This run uses the ASAP7 PDK with modified .lib files. The gates' delay, capacitance and power values were changed, so the results differ from those of the original ASAP7. The other PDK files (.lef, .gds, wire RC) are unchanged.

[config.mk]
export PLATFORM = asap7
export DESIGN_NAME = cmp_window_tracker_flat
export DESIGN_NICKNAME = d
export VERILOG_FILES = /design/src/rtl/cmp_window_tracker_pkg.sv /design/src/rtl/cmp_window_tracker_if.sv /design/src/rtl/cmp_window_tracker_mag_cmp.sv /design/src/rtl/cmp_window_tracker.sv /design/src/flat_wrapper.sv
export SDC_FILE = /design/constraint.sdc
export NUM_CORES = 1
export LEC_CHECK = 0
export ABC_AREA = 1
export BUFFER_PORTS_ARGS = -buffer_cell BUFx2_ASAP7_75t_R
export CELL_PAD_IN_SITES_DETAIL_PLACEMENT = 0
export CELL_PAD_IN_SITES_GLOBAL_PLACEMENT = 1
export CORE_UTILIZATION = 30
export CORNER = WC
export DETAILED_ROUTE_END_ITERATION = 10
export PLACE_DENSITY_LB_ADDON = 0.1
export SKIP_CTS_REPAIR_TIMING = 1
export SYNTH_ARGS = -nofsm -noshare
export SYNTH_HDL_FRONTEND = slang
export SYNTH_SLANG_ARGS = --single-unit
export WC_NLDM_LIB_FILES = /design/modified/asap7sc7p5t_AO_RVT_SS_nldm_211120.lib /design/modified/asap7sc7p5t_INVBUF_RVT_SS_nldm_220122.lib /design/modified/asap7sc7p5t_OA_RVT_SS_nldm_211120.lib /design/modified/asap7sc7p5t_SIMPLE_RVT_SS_nldm_211120.lib /design/modified/asap7sc7p5t_SEQ_RVT_SS_nldm_220123.lib
[constraint.sdc]
# times in ps, capacitances in fF
create_clock -name clk -period 510 [get_ports clk]
set_input_delay 102 -clock clk [delete_from_list [all_inputs] [get_ports clk]]
set_output_delay 102 -clock clk [all_outputs]
set_load 5 [all_outputs]
[src/rtl/cmp_window_tracker_pkg.sv]
// rtl/cmp_window_tracker_pkg.sv - shared types and helpers for the window statistics tracker
package cmp_window_tracker_pkg;

  localparam int DEF_WIDTH = 4;
  localparam int DEF_CNT_W = 8;

  typedef enum logic [1:0] {IDLE, ACC, DONE} state_t;

  // One-hot magnitude relation of a versus b
  typedef struct packed {
    logic eq;
    logic lt;
    logic gt;
  } cmp_t;

  localparam cmp_t CMP_EQ = 3'b100;
  localparam cmp_t CMP_LT = 3'b010;
  localparam cmp_t CMP_GT = 3'b001;

  // Frame result laid out at the default build widths
  typedef struct packed {
    logic [DEF_WIDTH-1:0] max;
    logic [DEF_WIDTH-1:0] min;
    logic [DEF_CNT_W-1:0] cnt;
    logic [DEF_CNT_W-1:0] rise;
    logic [DEF_CNT_W-1:0] fall;
    logic [DEF_CNT_W-1:0] rep;
  } result_t;

  function automatic logic [31:0] sat_max(input int unsigned w);
    return (32'd1 << w) - 32'd1;
  endfunction

endpackage

[src/rtl/cmp_window_tracker_if.sv]
// rtl/cmp_window_tracker_if.sv - sample input and frame result handshakes
interface cmp_window_tracker_if #(
  parameter int WIDTH = 4,
  parameter int CNT_W = 8
);
  logic             in_valid;
  logic             in_ready;
  logic [WIDTH-1:0] in_data;
  logic             in_last;
  logic             out_valid;
  logic             out_ready;
  logic [WIDTH-1:0] out_max;
  logic [WIDTH-1:0] out_min;
  logic [CNT_W-1:0] out_cnt;
  logic [CNT_W-1:0] out_rise;
  logic [CNT_W-1:0] out_fall;
  logic [CNT_W-1:0] out_rep;

  modport master (
    output in_valid, in_data, in_last, out_ready,
    input  in_ready, out_valid, out_max, out_min, out_cnt, out_rise, out_fall, out_rep
  );

  modport slave (
    input  in_valid, in_data, in_last, out_ready,
    output in_ready, out_valid, out_max, out_min, out_cnt, out_rise, out_fall, out_rep
  );
endinterface

[src/rtl/cmp_window_tracker_mag_cmp.sv]
// rtl/cmp_window_tracker_mag_cmp.sv - unsigned magnitude compare, one-hot eq/lt/gt
module mag_cmp
  import cmp_window_tracker_pkg::*;
#(
  parameter int WIDTH = 4
) (
  input  logic [WIDTH-1:0] a,
  input  logic [WIDTH-1:0] b,
  output cmp_t             rel
);

  always_comb begin
    rel.eq = (a == b);
    rel.lt = (a <  b);
    rel.gt = (a >  b);
  end

endmodule

[src/rtl/cmp_window_tracker.sv]
// rtl/cmp_window_tracker.sv - per-frame max/min/count/rise/fall/repeat statistics
module cmp_window_tracker
  import cmp_window_tracker_pkg::*;
#(
  parameter int WIDTH = 4,
  parameter int CNT_W = 8
) (
  input logic                 clk,
  input logic                 rst,
  cmp_window_tracker_if.slave bus
);

  localparam logic [CNT_W-1:0] CNT_MAX = CNT_W'(sat_max(CNT_W));

  state_t           state_q, state_d;
  logic             in_ready_c, out_valid_c, accept;
  logic [WIDTH-1:0] max_q, min_q, prev_q;
  logic [CNT_W-1:0] cnt_q, rise_q, fall_q, rep_q;
  cmp_t             cmp_max, cmp_min, cmp_prev;

  function automatic logic [CNT_W-1:0] sat_inc(input logic [CNT_W-1:0] v);
    return (v == CNT_MAX) ? v : v + CNT_W'(1);
  endfunction

  assign accept = bus.in_valid && in_ready_c;

  mag_cmp #(.WIDTH(WIDTH)) u_cmp_max  (.a(bus.in_data), .b(max_q),  .rel(cmp_max));
  mag_cmp #(.WIDTH(WIDTH)) u_cmp_min  (.a(bus.in_data), .b(min_q),  .rel(cmp_min));
  mag_cmp #(.WIDTH(WIDTH)) u_cmp_prev (.a(bus.in_data), .b(prev_q), .rel(cmp_prev));

  always_ff @(posedge clk or posedge rst) begin
    if (rst) state_q <= IDLE;
    else     state_q <= state_d;
  end

  always_comb begin
    state_d = state_q;
    case (state_q)
      IDLE:    if (accept) state_d = bus.in_last ? DONE : ACC;
      ACC:     if (accept && bus.in_last) state_d = DONE;
      DONE:    if (bus.out_ready) state_d = IDLE;
      default: state_d = IDLE;
    endcase
  end

  // Handshake flags decode the state register only
  always_comb begin
    in_ready_c  = 1'b0;
    out_valid_c = 1'b0;
    case (state_q)
      IDLE:    in_ready_c  = 1'b1;
      ACC:     in_ready_c  = 1'b1;
      DONE:    out_valid_c = 1'b1;
      default: in_ready_c  = 1'b0;
    endcase
  end

  always_ff @(posedge clk or posedge rst) begin
    if (rst) begin
      max_q  <= '0;
      min_q  <= '0;
      prev_q <= '0;
      cnt_q  <= '0;
      rise_q <= '0;
      fall_q <= '0;
      rep_q  <= '0;
    end else if (accept) begin
      if (state_q == IDLE) begin
        max_q  <= bus.in_data;
        min_q  <= bus.in_data;
        prev_q <= bus.in_data;
        cnt_q  <= CNT_W'(1);
        rise_q <= '0;
        fall_q <= '0;
        rep_q  <= '0;
      end else begin
        if (cmp_max == CMP_GT) max_q <= bus.in_data;
        if (cmp_min == CMP_LT) min_q <= bus.in_data;
        case (cmp_prev)
          CMP_GT:  rise_q <= sat_inc(rise_q);
          CMP_LT:  fall_q <= sat_inc(fall_q);
          CMP_EQ:  rep_q  <= sat_inc(rep_q);
          default: rep_q  <= rep_q;
        endcase
        cnt_q  <= sat_inc(cnt_q);
        prev_q <= bus.in_data;
      end
    end
  end

  assign bus.in_ready  = in_ready_c;
  assign bus.out_valid = out_valid_c;
  assign bus.out_max   = max_q;
  assign bus.out_min   = min_q;
  assign bus.out_cnt   = cnt_q;
  assign bus.out_rise  = rise_q;
  assign bus.out_fall  = fall_q;
  assign bus.out_rep   = rep_q;

endmodule

[src/flat_wrapper.sv]
// flat-port wrapper written by rule: the top's interface ports become plain ports
module cmp_window_tracker_flat import cmp_window_tracker_pkg::*;
#(
  parameter int WIDTH = 4,
  parameter int CNT_W = 8
)
  (clk, rst, bus_in_valid, bus_in_data, bus_in_last, bus_out_ready, bus_in_ready, bus_out_valid, bus_out_max, bus_out_min, bus_out_cnt, bus_out_rise, bus_out_fall, bus_out_rep);
  cmp_window_tracker_if #(.WIDTH(WIDTH), .CNT_W(CNT_W)) bus_i ();
  input logic clk;
  input logic rst;
  input wire logic [$bits(bus_i.in_valid)-1:0] bus_in_valid;
  input wire logic [$bits(bus_i.in_data)-1:0] bus_in_data;
  input wire logic [$bits(bus_i.in_last)-1:0] bus_in_last;
  input wire logic [$bits(bus_i.out_ready)-1:0] bus_out_ready;
  output wire logic [$bits(bus_i.in_ready)-1:0] bus_in_ready;
  output wire logic [$bits(bus_i.out_valid)-1:0] bus_out_valid;
  output wire logic [$bits(bus_i.out_max)-1:0] bus_out_max;
  output wire logic [$bits(bus_i.out_min)-1:0] bus_out_min;
  output wire logic [$bits(bus_i.out_cnt)-1:0] bus_out_cnt;
  output wire logic [$bits(bus_i.out_rise)-1:0] bus_out_rise;
  output wire logic [$bits(bus_i.out_fall)-1:0] bus_out_fall;
  output wire logic [$bits(bus_i.out_rep)-1:0] bus_out_rep;
  assign bus_i.in_valid = bus_in_valid;
  assign bus_i.in_data = bus_in_data;
  assign bus_i.in_last = bus_in_last;
  assign bus_i.out_ready = bus_out_ready;
  assign bus_in_ready = bus_i.in_ready;
  assign bus_out_valid = bus_i.out_valid;
  assign bus_out_max = bus_i.out_max;
  assign bus_out_min = bus_i.out_min;
  assign bus_out_cnt = bus_i.out_cnt;
  assign bus_out_rise = bus_i.out_rise;
  assign bus_out_fall = bus_i.out_fall;
  assign bus_out_rep = bus_i.out_rep;
  cmp_window_tracker #(.WIDTH(WIDTH), .CNT_W(CNT_W)) u_core (.clk(clk), .rst(rst), .bus(bus_i));
endmodule
[asap7_excerpts/config.mk]
# Some lines of asap7/config.mk
# The design's config.mk overrides what is set with ?=.
export DONT_USE_CELLS          = *x1p*_ASAP7* *xp*_ASAP7*
export DONT_USE_CELLS          += SDF* ICG*
export PLACE_DENSITY ?= 0.60
export MIN_ROUTING_LAYER       ?= M2
export MIN_CLK_ROUTING_LAYER   ?= M4
export MAX_ROUTING_LAYER       ?= M7
[asap7_excerpts/tech.lef]
# Some lines of asap7/lef/asap7_tech_1x_201209.lef
LAYER M2
  TYPE ROUTING ;
  DIRECTION HORIZONTAL ;
  WIDTH 0.018 ;
  PITCH 0.045 0.036 ;
END M2
LAYER M3
  TYPE ROUTING ;
  DIRECTION VERTICAL ;
  PITCH 0.036 ;
  WIDTH 0.018 ;
END M3
LAYER M4
  TYPE ROUTING ;
  DIRECTION HORIZONTAL ;
  PITCH 0.048 ;
  WIDTH 0.024 ;
END M4
LAYER M5
  TYPE ROUTING ;
  DIRECTION VERTICAL ;
  PITCH 0.048 ;
  WIDTH 0.024 ;
END M5
LAYER M6
  TYPE ROUTING ;
  DIRECTION HORIZONTAL ;
  PITCH 0.064 ;
  WIDTH 0.032 ;
END M6
LAYER M7
  TYPE ROUTING ;
  DIRECTION VERTICAL ;
  PITCH 0.064 ;
  WIDTH 0.032 ;
  TYPE ROUTING ;
  DIRECTION VERTICAL ;
END M7
# Some lines of asap7/lef/asap7sc7p5t_28_R_1x_220121a.lef
SITE asap7sc7p5t
  CLASS CORE ;
  SIZE 0.054 BY 0.270 ;
END asap7sc7p5t
[asap7_excerpts/setRC.tcl]
# Some lines of asap7/setRC.tcl
# kohm/um and fF/um, for estimates until the routed wires are extracted.
set_layer_rc -layer M2 -resistance 4.62311E-02 -capacitance 1.84542E-01
set_layer_rc -layer M3 -resistance 3.63251E-02 -capacitance 1.53955E-01
set_layer_rc -layer M4 -resistance 2.03083E-02 -capacitance 1.89434E-01
set_layer_rc -layer M5 -resistance 1.93005E-02 -capacitance 1.71593E-01
set_layer_rc -layer M6 -resistance 1.18619E-02 -capacitance 1.76146E-01
set_layer_rc -layer M7 -resistance 1.25311E-02 -capacitance 1.47030E-01
set_wire_rc -signal -resistance 3.23151E-02 -capacitance 1.73323E-01
set_wire_rc -clock -resistance 5.13971E-02 -capacitance 1.44549E-01
[asap7_excerpts/modified/cells.lib]
/* Modified .lib (not the original ASAP7 values) */
/* An excerpt, not the whole library; the values are the modified ones that the flow read. It holds,
   for a selection of cell families, the type with the most instances after synthesis (run 1). Some
   cells of the worst setup path after layout (run 1) are included. Delay tables are given for some
   arcs of that path, cut to the rows and columns near its slews and loads. Further tables are
   examples, with their first few index points only. All files have the units and conditions of the
   first. Other cells, attributes and tables are omitted. */
/* /design/modified/asap7sc7p5t_AO_RVT_SS_nldm_211120.lib (modified) */
library (asap7sc7p5t_AO_RVT_SS_nldm_211120) {
  delay_model : table_lookup;
  capacitive_load_unit (1,ff);
  leakage_power_unit : "1pW";
  time_unit : "1ps";
  voltage_unit : "1V";
  input_threshold_pct_fall : 50;
  input_threshold_pct_rise : 50;
  nom_voltage : 0.63;
  output_threshold_pct_fall : 50;
  output_threshold_pct_rise : 50;
  slew_lower_threshold_pct_fall : 10;
  slew_lower_threshold_pct_rise : 10;
  slew_upper_threshold_pct_fall : 90;
  slew_upper_threshold_pct_rise : 90;
  lu_table_template (delay_template_7x7_x1) {
    variable_1 : input_net_transition;
    variable_2 : total_output_net_capacitance;
  }
  cell (AO21x1_ASAP7_75t_R) {
    area : 0.08748;
    leakage_power () {
      value : 2584.82;
    }
    pin (Y) {
      direction : output;
      function : "(A1 * A2) + (B)";
      timing () {
        related_pin : "A1";
        timing_sense : positive_unate;
        timing_type : combinational;
        cell_rise (delay_template_7x7_x1) {
          index_1 ("5, 10, 20");
          index_2 ("0.72, 1.44");
          values ( \
            "29.6818, 35.9979", \
            "31.2007, 37.5205", \
            "34.1385, 40.417" \
          );
        }
      }
    }
    pin (A1) {
      direction : input;
      capacitance : 0.41675;
    }
    pin (A2) {
      direction : input;
      capacitance : 0.427884;
    }
    pin (B) {
      direction : input;
      capacitance : 0.428604;
    }
  }
}
/* /design/modified/asap7sc7p5t_INVBUF_RVT_SS_nldm_220122.lib (modified) */
library (asap7sc7p5t_INVBUF_RVT_SS_nldm_211120) {
  lu_table_template (delay_template_7x7_x1) {
    variable_1 : input_net_transition;
    variable_2 : total_output_net_capacitance;
  }
  cell (BUFx2_ASAP7_75t_R) {
    area : 0.0729;
    leakage_power () {
      value : 1904.76;
    }
    pin (Y) {
      direction : output;
      function : "A";
      timing () {
        related_pin : "A";
        timing_sense : positive_unate;
        timing_type : combinational;
        cell_rise (delay_template_7x7_x1) {
          index_1 ("40, 80, 160");
          index_2 ("2.88, 5.76");
          values ( \
            "39.4761, 48.5739", \
            "49.1963, 58.4133", \
            "62.7044, 71.9915" \
          );
        }
      }
    }
    pin (A) {
      direction : input;
      capacitance : 0.390005;
    }
  }
  cell (INVx1_ASAP7_75t_R) {
    area : 0.04374;
    leakage_power () {
      value : 1103.17;
    }
    pin (Y) {
      direction : output;
      function : "!A";
      timing () {
        related_pin : "A";
        timing_sense : negative_unate;
        timing_type : combinational;
        cell_rise (delay_template_7x7_x1) {
          index_1 ("40, 80");
          index_2 ("2.88, 5.76, 11.52");
          values ( \
            "58.3112, 87.4479, 145.387", \
            "78.8799, 111.451, 169.57" \
          );
        }
      }
    }
    pin (A) {
      direction : input;
      capacitance : 0.549828;
    }
  }
}
/* /design/modified/asap7sc7p5t_OA_RVT_SS_nldm_211120.lib (modified) */
library (asap7sc7p5t_OA_RVT_SS_nldm_211120) {
  lu_table_template (delay_template_7x7_x1) {
    variable_1 : input_net_transition;
    variable_2 : total_output_net_capacitance;
  }
  power_lut_template (power_template_7x7_x1) {
    variable_1 : input_transition_time;
    variable_2 : total_output_net_capacitance;
  }
  cell (OAI21x1_ASAP7_75t_R) {
    area : 0.11664;
    leakage_power () {
      value : 2672.89;
    }
    pin (Y) {
      direction : output;
      function : "(!A1 * !A2) + (!B)";
      timing () {
        related_pin : "A1";
        timing_sense : negative_unate;
        timing_type : combinational;
        cell_rise (delay_template_7x7_x1) {
          index_1 ("5, 10, 20");
          index_2 ("0.72, 1.44");
          values ( \
            "17.0767, 22.3608", \
            "18.6709, 23.9299", \
            "22.0897, 27.3619" \
          );
        }
      }
      internal_power () {
        related_pin : "B";
        when : "(!A1 * A2)";
        rise_power (power_template_7x7_x1) {
          index_1 ("5, 10, 20");
          index_2 ("0.72, 1.44, 2.88");
          values ( \
            "0.265519, 0.268841, 0.271757", \
            "0.2608, 0.264115, 0.268815", \
            "0.254435, 0.2589, 0.262033" \
          );
        }
      }
    }
    pin (A1) {
      direction : input;
      capacitance : 0.781462;
    }
    pin (A2) {
      direction : input;
      capacitance : 0.664519;
    }
    pin (B) {
      direction : input;
      capacitance : 0.887346;
    }
  }
}
/* /design/modified/asap7sc7p5t_SIMPLE_RVT_SS_nldm_211120.lib (modified) */
library (asap7sc7p5t_SIMPLE_RVT_SS_nldm_211120) {
  lu_table_template (delay_template_7x7_x1) {
    variable_1 : input_net_transition;
    variable_2 : total_output_net_capacitance;
  }
  power_lut_template (power_template_7x7_x1) {
    variable_1 : input_transition_time;
    variable_2 : total_output_net_capacitance;
  }
  cell (AND2x2_ASAP7_75t_R) {
    area : 0.08748;
    leakage_power () {
      value : 3952.31;
    }
    pin (Y) {
      direction : output;
      function : "(A * B)";
      timing () {
        related_pin : "A";
        timing_sense : positive_unate;
        timing_type : combinational;
        cell_rise (delay_template_7x7_x1) {
          index_1 ("5, 10, 20");
          index_2 ("1.44, 2.88");
          values ( \
            "37.681, 45.2365", \
            "39.5799, 47.1316", \
            "43.0682, 50.5964" \
          );
        }
      }
    }
    pin (A) {
      direction : input;
      capacitance : 0.407221;
    }
    pin (B) {
      direction : input;
      capacitance : 0.446253;
    }
  }
  cell (NAND2x1_ASAP7_75t_R) {
    area : 0.08748;
    leakage_power () {
      value : 1478.86;
    }
    pin (Y) {
      direction : output;
      function : "(!A) + (!B)";
      timing () {
        related_pin : "A";
        timing_sense : negative_unate;
        timing_type : combinational;
        cell_rise (delay_template_7x7_x1) {
          index_1 ("5, 10, 20");
          index_2 ("0.72, 1.44, 2.88");
          values ( \
            "14.4924, 19.0877, 28.0847", \
            "16.0842, 20.719, 29.7534", \
            "19.5093, 24.116, 33.1506" \
          );
        }
      }
      internal_power () {
        related_pin : "B";
        rise_power (power_template_7x7_x1) {
          index_1 ("5, 10, 20");
          index_2 ("0.72, 1.44, 2.88");
          values ( \
            "0.188897, 0.194806, 0.199104", \
            "0.181139, 0.188538, 0.193662", \
            "0.175115, 0.179106, 0.186576" \
          );
        }
      }
    }
    pin (A) {
      direction : input;
      capacitance : 1.03589;
    }
    pin (B) {
      direction : input;
      capacitance : 1.03538;
    }
  }
  cell (NOR2x1_ASAP7_75t_R) {
    area : 0.08748;
    leakage_power () {
      value : 1176.7;
    }
    pin (Y) {
      direction : output;
      function : "(!A * !B)";
      timing () {
        related_pin : "A";
        timing_sense : negative_unate;
        timing_type : combinational;
        cell_rise (delay_template_7x7_x1) {
          index_1 ("5, 10, 20");
          index_2 ("0.72, 1.44, 2.88");
          values ( \
            "18.1281, 24.1732, 36.1316", \
            "20.2498, 26.3398, 38.3473", \
            "23.9229, 30.0583, 42.1388" \
          );
        }
      }
    }
    pin (A) {
      direction : input;
      capacitance : 0.893195;
    }
    pin (B) {
      direction : input;
      capacitance : 0.907871;
    }
  }
  cell (TIEHIx1_ASAP7_75t_R) {
    area : 0.04374;
    leakage_power () {
      value : 1.2978;
    }
    pin (H) {
      direction : output;
      function : "1";
    }
  }
  cell (XOR2x2_ASAP7_75t_R) {
    area : 0.16038;
    leakage_power () {
      value : 5760.18;
    }
    pin (Y) {
      direction : output;
      function : "(A * !B) + (!A * B)";
      timing () {
        related_pin : "A";
        timing_sense : positive_unate;
        timing_type : combinational;
        when : "!B";
        cell_rise (delay_template_7x7_x1) {
          index_1 ("5, 10");
          index_2 ("1.44, 2.88");
          values ( \
            "39.5239, 46.8292", \
            "41.2666, 48.5564" \
          );
        }
      }
    }
    pin (A) {
      direction : input;
      capacitance : 0.813365;
    }
    pin (B) {
      direction : input;
      capacitance : 0.86511;
    }
  }
}
/* /design/modified/asap7sc7p5t_SEQ_RVT_SS_nldm_220123.lib (modified) */
library (asap7sc7p5t_SEQ_RVT_SS_nldm_220123) {
  lu_table_template (delay_template_7x7) {
    variable_1 : input_net_transition;
    variable_2 : total_output_net_capacitance;
  }
  power_lut_template (passive_power_template_7x1) {
    variable_1 : input_transition_time;
  }
  cell (DFFASRHQNx1_ASAP7_75t_R) {
    area : 0.37908;
    leakage_power () {
      value : 6887.55;
    }
    pin (QN) {
      direction : output;
      function : "IQN";
      timing () {
        related_pin : "CLK";
        timing_sense : non_unate;
        timing_type : rising_edge;
        cell_fall (delay_template_7x7) {
          index_1 ("10, 20, 40, 80");
          index_2 ("1.44, 2.88, 5.76");
          values ( \
            "137.327, 158.625, 189.429", \
            "142.845, 164.15, 194.967", \
            "153.201, 174.52, 205.317", \
            "169.779, 191.1, 221.928" \
          );
        }
      }
    }
    pin (CLK) {
      direction : input;
      capacitance : 0.447001;
      internal_power () {
        when : "(!D * !RESETN * !SETN * !QN)";
        rise_power (passive_power_template_7x1) {
          index_1 ("5, 10");
          values ( \
            "0.326893, 0.324472" \
          );
        }
      }
    }
    pin (D) {
      direction : input;
      capacitance : 0.543645;
    }
    pin (RESETN) {
      direction : input;
      capacitance : 0.725146;
    }
    pin (SETN) {
      direction : input;
      capacitance : 1.0572;
    }
    ff (IQN,IQNN) {
      clear : "!SETN";
      clocked_on : "CLK";
      next_state : "!D";
      preset : "!RESETN";
    }
  }
}
(results with the modified .lib)
### Yosys cells after proc, flatten, opt, wreduce, memory -nomap -nowiden

Cells that the tools add are included.

* register bits after elaboration: 46
* output and inout port bits: 42

* reductions and logical operators: 16
* $lt $le $gt $ge: 6
* $add $sub $neg: 4
* equal/unequal tests: 21
* multiplexer cells: 22

Operators by type and width (number)
* 8-bit 2-to-1 mux: 11
* 8-bit by 1-bit adder with 8-bit output, second input constant: 4
* 8-bit == test, second input constant: 4
* 4-bit 2-to-1 mux: 4
* 4-bit == test: 3
* 4-bit > comparator: 3
* 4-bit < comparator: 3
* 2-bit by 1-bit != test with 1-bit output, second input constant: 6
* 3-bit AND reduction: 4
* 2-bit nonzero test: 5
* 2-bit 2-to-1 mux: 4
* 3-bit by 1-bit == test with 1-bit output, second input constant: 2
* 3-bit by 2-bit == test with 1-bit output, second input constant: 2
* 2-bit case mux with 3 select lines: 1
* 2-bit AND reduction: 3
* 3-bit == test, second input constant: 1
* 2-bit by 1-bit == test with 1-bit output, second input constant: 1
* 2-bit == test, second input constant: 1
* 1-bit logical AND: 2
* 2-bit logical NOT: 1
* 1-bit 2-to-1 mux: 2
* 2-bit != test, second input constant: 1
* 2-bit OR reduction: 1

### Longest topological paths before layout

Gate-level depths: netlist (run 1).

* depth in word-level cells: 7
* mapped depth: 10
* mapped depth without buffers: 8

### Modules after synthesis

From an unflattened synthesis (run 1), not the netlist that was laid out.

* cells, all modules: 449
* area total of the unflattened synthesis: 55.637 µm²

By module, submodules not included
* cmp_window_tracker: times used 1, seq. area each 17.438 µm², area each 48.245 µm², cells an instance 371
* mag_cmp: times used 3, seq. area each 0.000 µm², area each 2.464 µm², cells an instance 26

### Worst setup path after synthesis (run 1)

OpenSTA, ideal clock, no wires.

* path type: register to register
* start: register u_core.state_q[1]
* end: register u_core.max_q[0], in the netlist u_core.bus.out_max[0]
* path buffers: 2
* setup time: 49.6 ps
* slack: -18.2 ps
* arrival time: 478.5 ps
* required time: 460.4 ps
* clock period less this slack: 528.2 ps
* cell stages (with the launch flop): 10
* cell sequence: DFFASRHQNx1 -> BUFx4f -> NAND2x2 -> INVx2 -> AO21x1 -> INVx1 -> AOI21x1 -> NOR2x1 -> AO21x1 -> BUFx2

* longest elaborated chain between the ends: 5
* elaborated cells between the ends (all ways): 8

Ends and longest elaborated chain
* from (decl): line cmp_window_tracker.sv:15 `state_t state_q, state_d;`
* from (signal assigned): line cmp_window_tracker.sv:33 `else state_q <= state_d;`
* 2-bit by 1-bit == test with 1-bit output or 2-bit logical NOT (tied branches): line cmp_window_tracker.sv:50, cmp_window_tracker.sv:68
* 2-bit OR reduction (no source line)
* 1-bit 2-to-1 mux: line cmp_window_tracker.sv:50 `case (state_q)`
* 1-bit logical AND: line cmp_window_tracker.sv:25 `assign accept = bus.in_valid && in_ready_c;`
* 2-bit AND reduction (no source line)
* to (signal assigned): line cmp_window_tracker.sv:69 `max_q <= bus.in_data;`
* to (signal assigned): line cmp_window_tracker.sv:77 `if (cmp_max == CMP_GT) max_q <= bus.in_data;`
* to (decl): line cmp_window_tracker.sv:17 `logic [WIDTH-1:0] max_q, min_q, prev_q;`

Several ways; a longest one is shown, not always the timed one.
A chain may end at the register's enable or synchronous reset.

### Worst setup path after layout (run 1)

* start: register u_core.fall_q[7], in the netlist u_core.bus.out_fall[7]
* end: output port bus_out_fall[7]

RTL lines
* from (decl): line cmp_window_tracker.sv:18 `logic [CNT_W-1:0] cnt_q, rise_q, fall_q, rep_q;`
* from (signal assigned): line cmp_window_tracker.sv:81 `CMP_LT: fall_q <= sat_inc(fall_q);`
* to (decl): line flat_wrapper.sv:21 `output wire logic [$bits(bus_i.out_fall)-1:0] bus_out_fall;`

No word-level cell between the ends.

### Use of the excerpt's cells after synthesis (run 1)

Cells by type
* OAI21x1: number 63, total area 7.348 µm²
* NAND2x1: number 50, total area 4.374 µm²
* DFFASRHQNx1: number 46, total area 17.438 µm²
* INVx1: number 35, total area 1.531 µm²
* AO21x1: number 27, total area 2.362 µm²
* NOR2x1: number 22, total area 1.925 µm²
* BUFx2: number 15, total area 1.094 µm²
* AND2x2: number 4, total area 0.350 µm²
* XOR2x2: number 2, total area 0.321 µm²
* TIEHIx1: number 1, total area 0.044 µm²
* types not in the excerpt (22): number 112, total area 14.347 µm²
* total: number 377, total area 51.132 µm²

### Slew, load and delay along the final worst setup path (run 1)

Extracted parasitics: loads include the wires, and delays are computed at the effective capacitance, not at the whole load.

* path type: register to output
* clock arrival at the launching flip-flop: 77.8 ps

Arcs
* DFFASRHQNx1: timing arc CLK to QN, edge in and out rise to fall, wire delay to the input 0.0 ps, slew at the input 38.7 ps, fanout 2, load capacitance 1.93 fF, cell delay 159.6 ps
* INVx1: timing arc A to Y, edge in and out fall to rise, wire delay to the input 0.1 ps, slew at the input 76.1 ps, fanout 4, load capacitance 4.05 fF, cell delay 89.7 ps
* BUFx2: timing arc A to Y, edge in and out rise to rise, wire delay to the input 0.2 ps, slew at the input 118.6 ps, fanout 1, load capacitance 5.11 fF, cell delay 62.7 ps

* arrival time: 390.6 ps
* required time: 408.0 ps
* slack: 17.4 ps

(results with the modified .lib)
==> impl_metrics.tcl, run 1 <==
set metrics [dict create \
    setup_viol 0 \
    slew_headroom 0.6111 \
    ys_seq_area_frac 0.3410 \
    rows 48 \
    async_reset_ff_frac 1.000 \
    routed_wl_um 1042 \
    ys.flop_type "DFFASRHQNx1" \
    path_cells "INVx1 -> BUFx2" \
    synth_most_common_cell "OAI21x1" \
    clock_path_buffers 2 \
    clk_latency_ps 79 \
    final_antenna_net_count 0 \
    startpoint_type "register" \
    critPathMaxFanout 4 \
    vias 3506 \
    cts_root_buf "BUFx4" \
    gp_congestion 0.5333 \
    cts.sinks 46 \
    fmax_mhz 2030 \
    ys_ff_latch 46 \
    grt_usage 0.05863 \
    clkTransAtPathRegs_ps 39 \
    reg2reg_to "u_core.bus.out_rise[5]" \
    drv_slew 0 \
    combPwrFrac 0.471 \
    worstMarginPinSlew_ps 124.4 \
    final_nets 494 \
    synth_top_area_cell "DFFASRHQNx1" \
    start_util 0.3032 \
    finalCriticalPeriod_ps 492.6 \
    cts_made_buffers 5 \
    synth_area_um2 51.13 \
    die_h_um 15.06 \
    power_frac_clock 0.152 \
    crit_path_start "u_core.bus.out_fall[7]" \
    fin_crit_sh 0.9659 \
    cts_tree "done" \
    rsz0062_at_grt "yes" \
    ir_drop_mv 1.410 \
    first_pass_iters 3 \
    m4_length_um 51 \
    grt_pass1_wl_um 1687 \
    finalClockSkew_ps 4.542 \
    grt_overflow 0 \
    critical_path.endpoint_type "output port" \
    rr_startpoint "u_core.bus.out_rise[3]" \
    dp_hpwl_um 771.2 \
    required_ps 408 \
    synthCells 377 \
    timing_worst_setup_path_type "reg2out" \
    synth_cell_types 32 \
    intPower_uw 224.9 \
    grt_max_degree 47 \
    rr_worst_depth 9 \
    seqPwrFrac 0.377 \
    p_leak_nw 908.9 \
    diodes 0 \
    viasPerCell 6.024 \
    chipWidth_um 15.06 \
    power-per-cell-area_nw_per_um2 5840 \
    place_ws_ps 1.651 \
    power_switching_uw 140.9 \
    sw_frac_of_total 0.3842 \
    drv_cap 0 \
    wire_per_inst_um 1.790 \
    grt_pass1_vias 3323 \
    hold_viol 0 \
    syn_avg_cell_area_um2 0.1356 \
    drt_iter0_drc 72 \
    m3_length_um 509 \
    syn_to_final_growth_pct 22.78 \
    h-tree-depth 2 \
    pin_count 51 \
    portBuffers 50 \
    yosysTopAreaCellShare 0.3410 \
    reg2reg_setup_slack_ps 18 \
    yosys_warnings 1 \
    ys_top_cells_by_area "DFFASRHQNx1 (34%), OAI21x1 (14%), NAND2x1 (8.6%)" \
    worst_path_largest_cell_delay_ps 160 \
    outcome "completed" \
    wl_m2_um 450 \
    slowest_stage "DFFASRHQNx1" \
    crit_arrival_ps 391 \
    hold_ws_ps 38.34 \
    fillers 893 \
    drc 0 \
    ys_top_cells_by_count "OAI21x1 (63), NAND2x1 (50), DFFASRHQNx1 (46)" \
    hp-class "in2async" \
    setup_ws_ps 17.40 \
    die-area_um2 226.7 \
    layout-drive-gt1-share 0.3251 \
    fp.coreArea_um2 168.7 \
]
[sequential cells by signal (all words and copies together) (netlist names)]
signal and cells:
u_core.bus.out_min 4, u_core.bus.out_max 4, u_core.bus.out_rise 8, u_core.bus.out_cnt 8, u_core.prev_q 4, u_core.bus.out_fall 8, u_core.state_q 2, u_core.bus.out_rep 8
[layout by cell type (no fill, tap or decap), types with 4 or more instances in the layout]
cell type     n
OAI21x1      63
BUFx2        49
NAND2x1      48
DFFASRHQNx1  46
TIEHIx1      46
BUFx6f       34
INVx1        31
AO21x1       27
NAND3x1      21
NOR2x1       21
INVx2        19
NAND2x2      12
AOI21x1      12
NOR2x2       10
INVx3         5
OA21x2        5
BUFx4         5
INVx4         4
AND2x2        4
AND3x1        4
[worst max-delay path, delay by kind of cell, from the launching register on]
| family | cells | cell delay, ps |
|---|---|---|
| buffers and inverters | 2 | 152 |
| flip-flops | 1 | 160 |
[logic make-up after synthesis]
group	after synthesis	share of synthesized area
and+or+nand+nor	125	0.2829
AOI/OAI and AO/OA	116	0.2512
other	1	0.0008554
buffers and inverters	87	0.1178
DFF	46	0.3410
xor gates and xnor gates	2	0.006273
[worst max path at each step]
stage          depth (start not counted)  slack (ps)               endpoint
6_report                               2          17        bus_out_fall[7]
5_1_grt                                2          -2         bus_out_cnt[0]
4_1_cts                                4         -16          bus_out_valid
3_5_place_dp                           7           2  u_core.bus.out_rep[2]
3_3_place_gp                           7          14  u_core.bus.out_rep[2]
2_1_floorplan                          9         -10  u_core.bus.out_max[0]
[stage by stage]
stage                     instance area (um^2)  power [mW]  TNS, ps  instances  utilization
after CTS                                61.73      0.3653   -26.35        576       0.3660
after global routing                     62.78      0.3813   -2.920        582       0.3722
after floorplan                          53.26      0.2727   -34.86        422            -
after global placement                   60.83      0.3093        0        568       0.3607
final                                    62.78      0.3666        0        582       0.3722
after detailed placement                 60.83      0.3099        0        568       0.3607
[power by group through the flow]
| stage | combinational (mW) | sequential (mW) | clock, mW |
|---|---|---|---|
| 2_1_floorplan | 0.131 | 0.142 | 0 |
| 3_3_place_gp | 0.168 | 0.142 | 0 |
| 3_5_place_dp | 0.168 | 0.142 | 0 |
| 4_1_cts | 0.169 | 0.139 | 0.0578 |
| 5_1_grt | 0.181 | 0.139 | 0.0607 |
| 6_report | 0.173 | 0.138 | 0.0559 |
[final cells by class]
class                      count  area, um^2  share of cell area
clock buffer                   7      0.8311             0.01324
inverter                      59       3.208             0.05109
multi-input combinational    243       27.80              0.4429
timing repair buffer          84       8.617              0.1373
tie                           46       2.012             0.03205
sequential                    46       17.44              0.2778
tap                           96       2.799             0.04459
clock inverter                 1     0.07290            0.001161
[routing by layer]
metal | part of all wire | global-route usage | vias to the layer above
M7 | 0 | 0 | -
M6 | 0 | 0 | 0
M5 | 0.030 | 0.01558 | 0
M4 | 0.049 | 0.02001 | 33
M3 | 0.49 | 0.1151 | 96
M2 | 0.43 | 0.1351 | 2013
M1 | - | - | 1364
Note: power is estimated with default switching activity, not from simulation.
==> run 2, diff against run 1 <==
Settings changed: GPL_TIMING_DRIVEN set to 0.
(results with the modified .lib)
==> impl_metrics.tcl, run 2 (synthesized netlist as in run 1, its figures left out) <==
set metrics [dict create \
    sw_frac_of_total 0.3758 \
    drc 0 \
    slew_headroom 0.5861 \
    p_leak_nw 990.9 \
    intPower_uw 236.8 \
    drt_iter0_drc 45 \
    routed_wl_um 1068 \
    grt_usage 0.05828 \
    worstMarginPinSlew_ps 132.5 \
    rsz0062_at_grt "yes" \
    start_util 0.3032 \
    rr_worst_depth 9 \
    fp.coreArea_um2 168.7 \
    crit_family "simple AND/OR/NAND/NOR gates" \
    slowest_stage "DFFASRHQNx1" \
    grt_max_degree 23 \
    chipWidth_um 15.06 \
    clkTransAtPathRegs_ps 39 \
    final_nets 518 \
    setup_tns_ps 0 \
    pin_count 51 \
    cts_made_buffers 5 \
    clk_latency_ps 79 \
    power-per-cell-area_nw_per_um2 5731 \
    grt_pass1_wl_um 1675 \
    syn_to_final_growth_pct 30.03 \
    dp_hpwl_um 782.7 \
    cts_tree "done" \
    drv_slew 0 \
    timing_worst_setup_path_type "reg2reg" \
    cp.buffers_inverters 1 \
    finalCriticalPeriod_ps 501.2 \
    crit_arrival_ps 547 \
    rows 48 \
    fin_cells 606 \
    power_switching_uw 143.2 \
    viasPerCell 5.937 \
    grt_overflow 0 \
    clock_path_buffers 2 \
    critical_path.endpoint_type "register" \
    final_common_cell "OAI21x1" \
    vias 3598 \
    outcome "completed" \
    gp_congestion 0.5266 \
    final_antenna_net_count 0 \
    power_frac_clock 0.145 \
    ir_drop_mv 1.369 \
    worst_path_largest_cell_delay_ps 169 \
    die_h_um 15.06 \
    cts_root_buf "BUFx4" \
    h-tree-depth 2 \
    diodes 0 \
    die-area_um2 226.7 \
    worst-path-stages 9 \
    required_ps 555 \
    seqPwrFrac 0.356 \
    drv_cap 0 \
    startpoint_type "register" \
    hp-class "in2async" \
    first_pass_iters 3 \
    final_cell_mix "OAI21x1 (63), BUFx2 (56), NAND2x1 (48)" \
    hold_viol 0 \
    wire_per_inst_um 1.762 \
    fin_area_um2 66.48 \
    hold_ws_ps 7.720 \
    place_inst 566 \
    fin_crit_sh 0.9827 \
    combPwrFrac 0.499 \
    path_cells "NOR2x2 -> NAND2x2 -> NOR2x2 -> NAND2x1 -> NAND2x1 -> OAI21x1 -> BUFx6f -> NAND3x1 -> NAND2x1" \
    fmax_mhz 1995 \
    critPathMaxFanout 8 \
    portBuffers 46 \
    grt_pass1_vias 3398 \
    layout-drive-gt1-share 0.3608 \
    detailed_place.area_um2 60.10 \
    cp_common_cell "NAND2x1" \
    setup_viol 0 \
    finalClockSkew_ps 4.501 \
    cts.sinks 46 \
]
[run 2: changes by cell type in the layout (fill, tap and decap cells not counted), moves of 2 or more]
cell,previous run,this run
NAND3x1,21,18
BUFx12f,0,2
BUFx3,1,5
BUFx6f,34,42
BUFx2,49,56
NAND3x2,3,6
BUFx16f,0,2
[run 2: worst paths after layout]
check | start | end | slack (ps)
min | rst | u_core.bus.out_cnt[3] | 8
min reg2reg | u_core.bus.out_rep[4] | u_core.bus.out_rep[4] | 130
max in group asynchronous | rst | u_core.bus.out_max[1] | 427
max reg2reg | u_core.bus.out_rise[3] | u_core.bus.out_rise[4] | 9
max | u_core.bus.out_rise[3] | u_core.bus.out_rise[4] | 9
min in group clk | bus_in_data[1] | u_core.bus.out_max[1] | 42
[run 2: stage by stage]
step	setup slack, ps	total power [mW]	util
2_1_floorplan	-9.659	0.2727	-
3_3_place_gp	-129.9	0.3013	0.3523
3_5_place_dp	-36.19	0.3030	0.3563
4_1_cts	-39.33	0.3579	0.3617
5_1_grt	-13.42	0.3961	0.3942
6_report	8.811	0.3810	0.3942
[run 2: layout make-up]
| class | instances | area [um^2] |
|---|---|---|
| repair buffers | 82 | 9.069 |
| multi-input cells | 243 | 28.20 |
| clock inverters | 1 | 0.07290 |
| tie cells | 46 | 2.012 |
| inverters | 59 | 3.208 |
| flip-flops and latches | 46 | 17.44 |
| plain buffers | 26 | 2.858 |
| well taps | 96 | 2.799 |
| clock buffers | 7 | 0.8311 |
| fillers | 893 | 102.2 |
[run 2: routing by layer]
| layer | wire (um) | up-vias | track usage |
|---|---|---|---|
| M1 | - | 1409 | - |
| M2 | 445 | 2048 | 0.1270 |
| M7 | 0 | - | 0 |
| M4 | 52 | 35 | 0.01931 |
| M5 | 33 | 0 | 0.01739 |
| M3 | 536 | 106 | 0.1197 |
| M6 | 0 | 0 | 0 |
[run 2: power by group through the flow]
stage	Combinational, mW	Clock (mW)	Sequential [mW]
2_1_floorplan	0.131	0	0.142
3_3_place_gp	0.158	0	0.143
3_5_place_dp	0.160	0	0.143
4_1_cts	0.160	0.0574	0.140
5_1_grt	0.199	0.0600	0.137
6_report	0.190	0.0552	0.136
[run 2: worst register-to-register path: stages, from the launching register on]
cell	delay, ps
DFFASRHQNx1	169
NOR2x2	64
NAND2x2	42
NOR2x2	40
NAND2x1	27
NAND2x1	17
OAI21x1	22
BUFx6f	41
NAND3x1	24
NAND2x1	21
